File: src/rtl/core_alu_latched.sv
// 8-bit 6502/2A03-style ALU with combinational N/V/Z/C and an enable-gated output register.
// Define CORE_ALU_DECIMAL_EN to add the I_decimal port and BCD-corrected ADC/SBC.
module core_alu_latched #(
    parameter logic [7:0] RESET_RESULT = 8'h00,
    parameter logic [3:0] RESET_FLAGS  = 4'h0
) (
    input  logic       I_clock,
    input  logic       I_reset,
    input  logic       I_enable,
    input  logic [3:0] I_control,
    input  logic [3:0] I_mask_p,
    input  logic [7:0] I_lhs,
    input  logic [7:0] I_rhs,
    input  logic       I_carry,
    input  logic       I_overflow,
    input  logic       I_sign,
    input  logic       I_zero,
`ifdef CORE_ALU_DECIMAL_EN
    input  logic       I_decimal,
`endif
    output logic [7:0] O_result,
    output logic       O_carry,
    output logic       O_overflow,
    output logic       O_sign,
    output logic       O_zero,
    output logic [7:0] Q_result,
    output logic [3:0] Q_flags
);

    typedef enum logic [3:0] {
        OP_NOP = 4'd0,
        OP_OR  = 4'd1,
        OP_AND = 4'd2,
        OP_EOR = 4'd3,
        OP_ADC = 4'd4,
        OP_SBC = 4'd5,
        OP_CMP = 4'd6,
        OP_ASL = 4'd7,
        OP_LSR = 4'd8,
        OP_ROL = 4'd9,
        OP_ROR = 4'd10,
        OP_INC = 4'd11,
        OP_DEC = 4'd12,
        OP_BIT = 4'd13,
        OP_LDA = 4'd14,
        OP_RSV = 4'd15
    } op_e;

    op_e        op;
    logic [7:0] addend;
    logic       add_cin;
    logic [8:0] sum;
    logic [7:0] ovf_vec;
    logic       add_v;
    logic [7:0] arith_r;
    logic       arith_c;

    logic [7:0] res;
    logic       c_op;
    logic       v_op;
    logic       n_op;
    logic       z_op;

    logic [7:0] result_q;
    logic [7:0] result_d;
    logic [3:0] flags_q;
    logic [3:0] flags_d;

    assign op = op_e'(I_control);

    // SBC and CMP share the adder by inverting rhs; CMP forces carry-in.
    always_comb begin
        addend  = I_rhs;
        add_cin = I_carry;
        if (op == OP_SBC || op == OP_CMP) begin
            addend = ~I_rhs;
        end
        if (op == OP_CMP) begin
            add_cin = 1'b1;
        end
        sum     = {1'b0, I_lhs} + {1'b0, addend} + {8'd0, add_cin};
        ovf_vec = ~(I_lhs ^ addend) & (I_lhs ^ sum[7:0]);
        add_v   = ovf_vec[7];
    end

`ifdef CORE_ALU_DECIMAL_EN
    logic [4:0] lo_raw;
    logic [4:0] hi_raw;
    logic       lo_c;
    logic       hi_c;
    logic [3:0] lo_dig;
    logic [3:0] hi_dig;

    // Nibble-wise BCD fixup; N/V/Z still come from the binary sum.
    always_comb begin
        lo_raw  = 5'd0;
        hi_raw  = 5'd0;
        lo_c    = 1'b0;
        hi_c    = 1'b0;
        lo_dig  = 4'd0;
        hi_dig  = 4'd0;
        arith_r = sum[7:0];
        arith_c = sum[8];
        if (I_decimal && op == OP_ADC) begin
            lo_raw  = {1'b0, I_lhs[3:0]} + {1'b0, I_rhs[3:0]} + {4'd0, I_carry};
            lo_c    = (lo_raw > 5'd9);
            lo_dig  = lo_c ? (lo_raw[3:0] + 4'd6) : lo_raw[3:0];
            hi_raw  = {1'b0, I_lhs[7:4]} + {1'b0, I_rhs[7:4]} + {4'd0, lo_c};
            hi_c    = (hi_raw > 5'd9);
            hi_dig  = hi_c ? (hi_raw[3:0] + 4'd6) : hi_raw[3:0];
            arith_r = {hi_dig, lo_dig};
            arith_c = hi_c;
        end else if (I_decimal && op == OP_SBC) begin
            lo_raw  = {1'b0, I_lhs[3:0]} - {1'b0, I_rhs[3:0]} - {4'd0, ~I_carry};
            lo_c    = lo_raw[4];
            lo_dig  = lo_c ? (lo_raw[3:0] - 4'd6) : lo_raw[3:0];
            hi_raw  = {1'b0, I_lhs[7:4]} - {1'b0, I_rhs[7:4]} - {4'd0, lo_c};
            hi_c    = hi_raw[4];
            hi_dig  = hi_c ? (hi_raw[3:0] - 4'd6) : hi_raw[3:0];
            arith_r = {hi_dig, lo_dig};
            arith_c = ~hi_c;
        end
    end
`else
    always_comb begin
        arith_r = sum[7:0];
        arith_c = sum[8];
    end
`endif

    always_comb begin
        res  = I_lhs;
        c_op = I_carry;
        v_op = I_overflow;
        n_op = I_sign;
        z_op = I_zero;
        unique case (op)
            OP_OR: res = I_lhs | I_rhs;
            OP_AND: res = I_lhs & I_rhs;
            OP_EOR: res = I_lhs ^ I_rhs;
            OP_ADC, OP_SBC: begin
                res  = arith_r;
                c_op = arith_c;
                v_op = add_v;
            end
            OP_CMP: begin
                res  = sum[7:0];
                c_op = sum[8];
            end
            OP_ASL: begin
                res  = {I_lhs[6:0], 1'b0};
                c_op = I_lhs[7];
            end
            OP_LSR: begin
                res  = {1'b0, I_lhs[7:1]};
                c_op = I_lhs[0];
            end
            OP_ROL: begin
                res  = {I_lhs[6:0], I_carry};
                c_op = I_lhs[7];
            end
            OP_ROR: begin
                res  = {I_carry, I_lhs[7:1]};
                c_op = I_lhs[0];
            end
            OP_INC: res = I_lhs + 8'd1;
            OP_DEC: res = I_lhs - 8'd1;
            OP_BIT: begin
                res  = I_lhs & I_rhs;
                v_op = I_rhs[6];
            end
            OP_LDA: res = I_rhs;
            default: res = I_lhs;
        endcase

        // Flags derived from the binary sum in decimal mode.
        if (op != OP_NOP && op != OP_RSV) begin
            if (op == OP_ADC || op == OP_SBC) begin
                n_op = sum[7];
                z_op = (sum[7:0] == 8'd0);
            end else begin
                n_op = res[7];
                z_op = (res == 8'd0);
            end
        end
        if (op == OP_BIT) begin
            n_op = I_rhs[7];
        end
    end

    always_comb begin
        O_result   = res;
        O_carry    = I_mask_p[0] ? c_op : I_carry;
        O_zero     = I_mask_p[1] ? z_op : I_zero;
        O_overflow = I_mask_p[2] ? v_op : I_overflow;
        O_sign     = I_mask_p[3] ? n_op : I_sign;
    end

    always_comb begin
        result_d = result_q;
        flags_d  = flags_q;
        if (I_enable) begin
            result_d = O_result;
            flags_d  = {O_sign, O_overflow, O_zero, O_carry};
        end
    end

    always_ff @(posedge I_clock) begin
        if (I_reset) begin
            result_q <= RESET_RESULT;
            flags_q  <= RESET_FLAGS;
        end else begin
            result_q <= result_d;
            flags_q  <= flags_d;
        end
    end

    assign Q_result = result_q;
    assign Q_flags  = flags_q;

endmodule

File: config.mk
export PLATFORM = ihp-sg13g2
export DESIGN_NAME = core_alu_latched
export DESIGN_NICKNAME = d
export VERILOG_FILES = /design/src/rtl/core_alu_latched.sv
export SDC_FILE = /design/constraint.sdc
export NUM_CORES = 1
export LEC_CHECK = 0
export ABC_AREA = 0
export BUFFER_PORTS_ARGS = -buffer_cell sg13g2_buf_2
export CORE_MARGIN = 18
export CORE_UTILIZATION = 35
export CTS_CLUSTER_SIZE = 4
export DETAILED_ROUTE_END_ITERATION = 10
export SLEW_MARGIN = 5
export SYNTH_ARGS = -nofsm -noshare
export SYNTH_HDL_FRONTEND = slang
export SYNTH_SLANG_ARGS = --single-unit
File: constraint.sdc
create_clock -name I_clock -period 4.8 [get_ports I_clock]
set_clock_uncertainty 0.05 [all_clocks]
set_input_delay 0.72 -clock I_clock [delete_from_list [all_inputs] [get_ports I_clock]]
set_output_delay 0.72 -clock I_clock [all_outputs]
set_load 0.01 [all_outputs]
==> results of run 1 <==
## power groups by stage
stage / clock network (mW) / logic (mW) / registers [mW]
after detailed placement: 0 / 0.175 / 0.148
after CTS: 0.0459 / 0.175 / 0.146
after global routing: 0.0503 / 0.195 / 0.147
after floorplan: 0 / 0.118 / 0.150
after global placement: 0 / 0.172 / 0.148
final: 0.0447 / 0.177 / 0.146
## logic make-up after synthesis
| group | Yosys count |
|---|---|
| other cells | 1 |
| simple gates | 188 |
| xor+xnor | 24 |
| flops | 12 |
| mux | 2 |
| compound gates | 138 |
| buf+inv | 62 |
## how the worst max path moves through the flow
| stage | from | end | slack [ns] |
|---|---|---|---|
| 2_1_floorplan | I_control[1] | O_zero | 1.65 |
| 3_5_place_dp | I_control[1] | O_zero | 1.17 |
| 5_1_grt | I_control[1] | O_zero | 0.93 |
| 4_1_cts | I_control[1] | O_zero | 1.16 |
| 6_report | I_control[1] | O_zero | 1.15 |
| 3_3_place_gp | I_control[1] | O_zero | 1.23 |
## worst max-delay path: cells and delay by family
kind	cells	cell delay, ns
AOI/OAI and AO/OA	3	0.44
xor gates and xnor gates	1	0.36
buffers and inverters	3	0.32
muxes	1	0.19
and+or+nand+nor	5	0.84
## through the flow
stage / cells / utilization, % / worst slack (ns) / hold slack, ns / instance area (µm²)
6_report: 490 / 40.8 / 1.15 / 0.275 / 5040
4_1_cts: 490 / 40.8 / 1.16 / 0.277 / 5040
3_5_place_dp: 487 / 40.4 / 1.17 / 0.263 / 5000
5_1_grt: 490 / 40.8 / 0.932 / 0.298 / 5040
2_1_floorplan: 438 / - / 1.65 / 0.272 / 4580
3_3_place_gp: 487 / 40.4 / 1.23 / 0.260 / 5000
## flip-flops by register name (all words and copies together) (netlist names)
name,count
Q_flags,4
Q_result,8
## layout by cell type (no fill, tap or decap), drive strengths merged
master	count
nand4	6
nand3b	2
and2	6
mux4	1
and4	5
buf	89
nor4	6
a21oi	42
nor3	14
dfrbpq	12
tiehi	12
or4	5
a22oi	17
nand3	18
inv	25
and3	4
xor2	3
nand2	36
mux2	1
a221oi	11
xnor2	21
nand2b	11
o21ai	57
a21o	11
nor2b	19
nor2	54
or2	2
## per-layer routing
metal	wire length [µm]	share of wire, %	GRT usage, %	up-vias
Metal1	-	-	-	1615
Metal5	1	0.0082	0	-
Metal2	6320	52	18.6	1456
Metal3	5150	42	10.9	137
Metal4	664	5.5	0.0830	2
## cell type report
class,instances,area share [%]
flip-flops and latches,12,11.7
multi-input cells,352,68.7
inverters,25,2.70
repair buffers,86,14.3
tie cells,12,1.73
clock buffers,3,0.864
==> results_dict.tcl, run 1 <==
set metrics [dict create \
    hold_class "reg2reg" \
    start_util_pct 36.4 \
    max_cap_violations 0 \
    seqCellArea_um2 588 \
    holdPathEnd "Q_flags[3]" \
    grt_pass1_wl_um 19000 \
    yosysWarnings 1 \
    rows 29 \
    p_int_mw 0.236 \
    io_buffer_count 54 \
    die_w_um 149 \
    crit_path_end_kind "output port" \
    critPathMaxStageDelay_ns 0.36 \
    routed_wl_um 12100 \
    drv_slew 0 \
    r2r_cells 4 \
    synth.top_cells.by_area "dfrbpq_1 (13%), o21ai_1 (11%), nor2_1 (8.5%), a21oi_1 (8.5%), xnor2_1 (6.8%)" \
    synth_compound_area_share_pct 30.7 \
    power.switching_mw 0.132 \
    clock_sinks 12 \
    rsz0062_at_grt "false" \
    max_freq_ghz 0.274 \
    synth.most_common_cell "o21ai_1" \
    first_iter_violations 268 \
    vdd_drop_max_v 0.00107 \
    clkPwrFrac_pct 12.2 \
    crit_path_top_delay_cell "xnor2_1" \
    syn_to_final_growth_pct 11.9 \
    path_clk_slew_ns 0.05 \
    synthSimpleGateAreaFrac_pct 37.2 \
    drv_fanout 0 \
    cts-hold-fix-buffers 0 \
    crit_chain "buf_2, buf_1, xnor2_1, nand3_1, and4_1, a21o_1, nor2_1, mux4_1, a21o_1, or4_1, or4_1, o21ai_1, buf_2" \
    syn-instance-count 427 \
    synth.largest_area_cell "dfrbpq_1" \
    cts_buffer_depth 2 \
    yosysTopAreaCellShare_pct 13.1 \
    path_class "in2out" \
    yosys.area_share.xor_xnor_pct 7.74 \
    synthTopCellsByCount "o21ai_1 (57), nor2_1 (53), a21oi_1 (42)" \
    die_h_um 149 \
    root_buffer "buf_4" \
    cp_max_fo 8 \
    drc 0 \
    first_pass_iters 5 \
    yosys_register_bits 12 \
    drt.antenna.violating_nets 0 \
    layout_worst_path_cycle_share_pct 76.1 \
    crit_required_ns 4.03 \
    cts_tree "done" \
    numCtsBuffers 3 \
    hold_violations 0 \
    worst_pin_slew_ns 0.399 \
    layout-drive-gt1-share_pct 12.9 \
    hold_start "Q_flags[3]" \
    routabilityCongestion 0.506 \
    period_minus_slack_ns 3.65 \
    reg2reg_from "Q_flags[0]" \
    r2r_slack_ns 4.20 \
    yosys_most_used_dff "dfrbpq_1" \
    overflow 0 \
    core_um2 12400 \
    tap_cells 0 \
    ys_types 33 \
    multiInputGateArea_um2 3460 \
    pwr-share-seq_pct 39.8 \
    max_slew_margin_pct 84.1 \
    switching_share_pct 35.8 \
    yosysSeqAreaShare_pct 13.1 \
    place_hpwl_um 10200 \
    critPathLaunchType "input port" \
    p_total_mw 0.368 \
    ios 55 \
    postCtsSetupBuffers 0 \
    vias 3210 \
    htreeDepth 1 \
    pwr-share-comb_pct 48.0 \
    syn_area_per_cell_um2 10.5 \
    synthesis.area_um2 4500 \
    muxShareOfSynthArea_pct 1.25 \
    p_per_area_nw_per_um2 72.9 \
    synth_comb_area_leader "simple AND/OR/NAND/NOR gates" \
    p_leak_nw 466 \
    nets 523 \
    setup_viol 0 \
    grt_max_degree 9 \
    finalSetupTns_ns 0 \
    vias_per_cell 6.55 \
    cts.repair.resized 0 \
    grt_pass1_vias 3046 \
    grt_antenna_before_repair 0 \
    die-area_um2 22300 \
    wl_per_cell_um 24.8 \
    clock_latency_ns 0.17 \
    arrival_ns 2.88 \
    status "finished, final reports clean" \
    insertedDiodeCount 0 \
    worstReg2RegEnd "Q_flags[0]" \
    grt_use_total_pct 7.19 \
    n_fill_cell 855 \
    holdPathStages 2 \
]
No activity file was read; power rests on OpenSTA's default activity.
==> run 2: changes to the inputs <==
- clock period: 4.8 -> 3.19 ns (I/O delays scaled with it)
==> run 2 against run 1 <==
Setup slack worse by 0.94 ns. Clock power grew 51%. Core utilization rose by 0.60 points. Register-to-register slack lost 1.6 ns. Sequential power grew 51%. Die area stayed put. Critical path type unchanged. Final cell count up 1.6%.
==> results_dict.tcl, run 2 (synthesis gave the netlist of run 1 again) <==
set metrics [dict create \
    grt_pass1_vias 3160 \
    drc 0 \
    vias_per_cell 6.59 \
    syn_to_final_growth_pct 13.6 \
    largest_reg_flops 8 \
    die_h_um 149 \
    routed_wl_um 12100 \
    path_class "in2out" \
    mostFrequentLayoutCells "o21ai_1 (57), buf_2 (56), nor2_1 (53)" \
    wl_per_cell_um 24.3 \
    grt_pass1_wl_um 19100 \
    drv_slew 0 \
    tap_cells 0 \
    p_per_area_nw_per_um2 109 \
    period_minus_slack_ns 2.98 \
    start_util_pct 36.4 \
    cts-hold-fix-buffers 0 \
    first_pass_iters 5 \
    place_inst 494 \
    critPathLaunchType "input port" \
    cts_buffer_depth 2 \
    htreeDepth 1 \
    clock_latency_ns 0.17 \
    crit_required_ns 2.66 \
    post-place-ws_ns 0.192 \
    hold_class "reg2reg" \
    drt.antenna.violating_nets 0 \
    arrival_ns 2.45 \
    worst_pin_slew_ns 0.407 \
    root_buffer "buf_4" \
    place_hpwl_um 10100 \
    die-area_um2 22300 \
    final_common_cell "o21ai_1" \
    layout-drive-gt1-share_pct 13.5 \
    nets 531 \
    cts_tree "done" \
    rows 29 \
    crit_path_end_kind "output port" \
    p_leak_nw 465 \
    die_w_um 149 \
    place_area_um2 5060 \
    grt_antenna_before_repair 0 \
    layout_worst_path_cycle_share_pct 93.4 \
    numCtsBuffers 3 \
    fin_cells 498 \
    rsz0062_at_grt "false" \
    fin_util_pct 41.4 \
    grt_use_total_pct 7.23 \
    setup_viol 0 \
    insertedDiodeCount 0 \
    cp_max_fo 8 \
    vdd_drop_max_v 0.00112 \
    hold_violations 0 \
    overflow 0 \
    timing.final.ws_setup_ns 0.209 \
    finalInstanceArea_um2 5110 \
    max_freq_ghz 0.335 \
    first_iter_violations 211 \
    hold_slack_ns 0.276 \
    routabilityCongestion 0.502 \
    status "finished, final reports clean" \
    finalSetupTns_ns 0 \
    grt_max_degree 9 \
    max_slew_margin_pct 83.8 \
    clock_sinks 12 \
    drv_fanout 0 \
    ios 55 \
    core_um2 12400 \
    path_clk_slew_ns 0.05 \
    io_buffer_count 54 \
    max_cap_violations 0 \
    vias 3282 \
    p_total_mw 0.557 \
]
==> run 2: final cells by class <==
cell class / count / area, µm²
clock buffers: 3 / 43.5
fillers: 836 / 7250
inverters: 25 / 136
multi-input cells: 352 / 3470
flip-flops and latches: 12 / 588
tie cells: 12 / 87.1
repair buffers: 94 / 791
==> run 2: repair_timing <==
action,4_1_cts,5_1_grt
setup buffers,0,1
setup endpoints to repair,0,3
gates resized for setup,0,1
==> run 2: final timing paths <==
path                start     endpoint  slack [ns]  cells after the start
max          I_control[0]       O_zero        0.21                     14
min           Q_result[0]  Q_result[0]        0.28                      2
max reg2reg    Q_flags[1]   Q_flags[1]        2.59                      4
min reg2reg   Q_result[0]  Q_result[0]        0.28                      2
==> run 2: metal layers <==
layer   up-vias  GRT usage, %  wire length, µm
Metal2     1489          18.2             6020
Metal5        -             0               21
Metal3      150          11.5             5250
Metal1     1639             -                -
Metal4        4             0              818
==> run 2: worst max-delay path, stage by stage <==
cell and delay (ns):
buf_2 0.10, buf_1 0.16, buf_1 0.18, nand2_1 0.21, o21ai_1 0.20, nor2b_1 0.16, xnor2_1 0.07, nand2_1 0.04
and3_1 0.13, o21ai_1 0.13, or4_1 0.21, or4_1 0.18, o21ai_1 0.10, buf_2 0.11
==> run 2: where the power goes <==
group | internal, mW | switching (mW)
sequential | 0.217 | 0.00361
clock | 0.0346 | 0.0326
combinational | 0.106 | 0.163
==> run 3: changes to the inputs <==
- CORE_UTILIZATION: 35 -> 50
- PLACE_DENSITY: unset -> 0.75
==> run 3 against run 2 <==
Setup slack worse by 0.032 ns. Highest routed layer is now Metal4. Core utilization up 18 points. Via count up 2.2%. Combinational power up 2%. Routed wire length up 1.6%. Largest power group unchanged. Count of clock-buffer cells in the layout unchanged. Final cell count up 0.80%. Critical path depth unchanged. Fmax down 1.1%.
==> results_dict.tcl, run 3 (synthesis gave the netlist of run 1 again) <==
set metrics [dict create \
    status "finished, final reports clean" \
    hold_class "reg2reg" \
    drv_slew 0 \
    vdd_drop_max_v 0.00145 \
    crit_path_end_kind "output port" \
    numCtsBuffers 3 \
    p_per_area_nw_per_um2 110 \
    finalSetupTns_ns 0 \
    overflow 0 \
    post-place-ws_ns 0.230 \
    arrival_ns 2.48 \
    place_hpwl_um 10100 \
    clock_latency_ns 0.17 \
    die_h_um 131 \
    worst-path-buf-inv 4 \
    root_buffer "buf_4" \
    grt_pass1_vias 3167 \
    period_minus_slack_ns 3.01 \
    critPathLaunchType "input port" \
    drv_fanout 0 \
    grt_antenna_before_repair 0 \
    finalInstanceArea_um2 5130 \
    layout-drive-gt1-share_pct 12.9 \
    drt.antenna.violating_nets 0 \
    grt_max_degree 9 \
    place_area_um2 5060 \
    grt_pass1_wl_um 19500 \
    insertedDiodeCount 0 \
    tap_cells 0 \
    path_clk_slew_ns 0.05 \
    max_freq_ghz 0.332 \
    critPathMaxStageDelay_ns 0.24 \
    timing.final.ws_setup_ns 0.177 \
    vias 3355 \
    path_class "in2out" \
    cts_buffer_depth 2 \
    cts_tree "done" \
    wl_per_cell_um 24.5 \
    clock_sinks 12 \
    core_um2 8580 \
    max_slew_margin_pct 85.5 \
    start_util_pct 52.5 \
    hold_violations 0 \
    layout_worst_path_cycle_share_pct 94.5 \
    routabilityCongestion 0.526 \
    nets 535 \
    wl_metal4_um 816 \
    critPathTopFamily "simple AND/OR/NAND/NOR gates" \
    fin_util_pct 59.8 \
    worst_pin_slew_ns 0.364 \
    wl_metal3_um 5490 \
    place_inst 495 \
    fin_cells 502 \
    drc 0 \
    mostFrequentLayoutCells "o21ai_1 (57), buf_2 (56), nor2_1 (53)" \
    final_common_cell "o21ai_1" \
    crit_required_ns 2.66 \
    io_buffer_count 54 \
    p_leak_nw 231 \
    largest_reg_flops 8 \
    first_pass_iters 5 \
    rsz0062_at_grt "false" \
    grt_use_total_pct 9.56 \
    syn_to_final_growth_pct 13.9 \
    ios 55 \
    die-area_um2 17100 \
    htreeDepth 1 \
    first_iter_violations 248 \
    rows 24 \
    setup_viol 0 \
    wl_metal2_um 6000 \
    p_total_mw 0.563 \
    max_cap_violations 0 \
    routed_wl_um 12300 \
    hold_slack_ns 0.301 \
    crit_path_top_delay_cell "nor4_2" \
    cp_max_fo 7 \
    crit_chain "buf_2, nor2b_1, nand3_1, a221oi_1, buf_2, o21ai_1, nor4_2, o21ai_1, buf_1, and4_1, nor3_2, nand2_1, o21ai_1, buf_2" \
    vias_per_cell 6.68 \
    die_w_um 131 \
]
run 3: changes by cell type in the layout (fill, tap and decap cells not counted), sizes merged:
cell,delta
buf,+4
run 3: worst paths after layout:
| check | from | endpoint | slack [ns] | depth (start not counted) |
|---|---|---|---|---|
| min reg2reg | Q_flags[3] | Q_flags[3] | 0.30 | 2 |
| min | Q_flags[3] | Q_flags[3] | 0.30 | 2 |
| max reg2reg | Q_flags[1] | Q_flags[1] | 2.59 | 4 |
| max | I_control[2] | O_zero | 0.18 | 14 |
run 3: timing repair:
item,in CTS,in global routing
setup endpoints to repair,0,1
resized for setup,0,0
hold buffers,0,0
endpoints found under the hold margin,0,0
setup buffers,0,4
run 3: final cells by class:
cell class / count / area, µm²
Multi-Input combinational cell: 352 / 3460
Fill cell: 526 / 3450
Timing Repair Buffer: 98 / 813
Sequential cell: 12 / 588
Inverter: 25 / 136
Tie cell: 12 / 87.1
Clock buffer: 3 / 43.5
run 3: worst register-to-register path, stage by stage (launching register included):
cell      delay [ns]
dfrbpq_1        0.19
nand2b_1        0.07
o21ai_1         0.09
inv_1           0.04
o21ai_1         0.04
run 3: per-layer routing:
metal	vias up	GRT usage (%)	share of wire [%]
Metal2	1533	24.4	49
Metal3	181	14.9	45
Metal1	1641	-	-
Metal5	-	0	0
Metal4	0	0.192	6.6
run 3: power by group:
| group | switching, mW | internal (mW) | total (mW) |
|---|---|---|---|
| registers | 0.00342 | 0.217 | 0.220 |
| clock network | 0.0347 | 0.0347 | 0.0696 |
| logic | 0.167 | 0.106 | 0.273 |
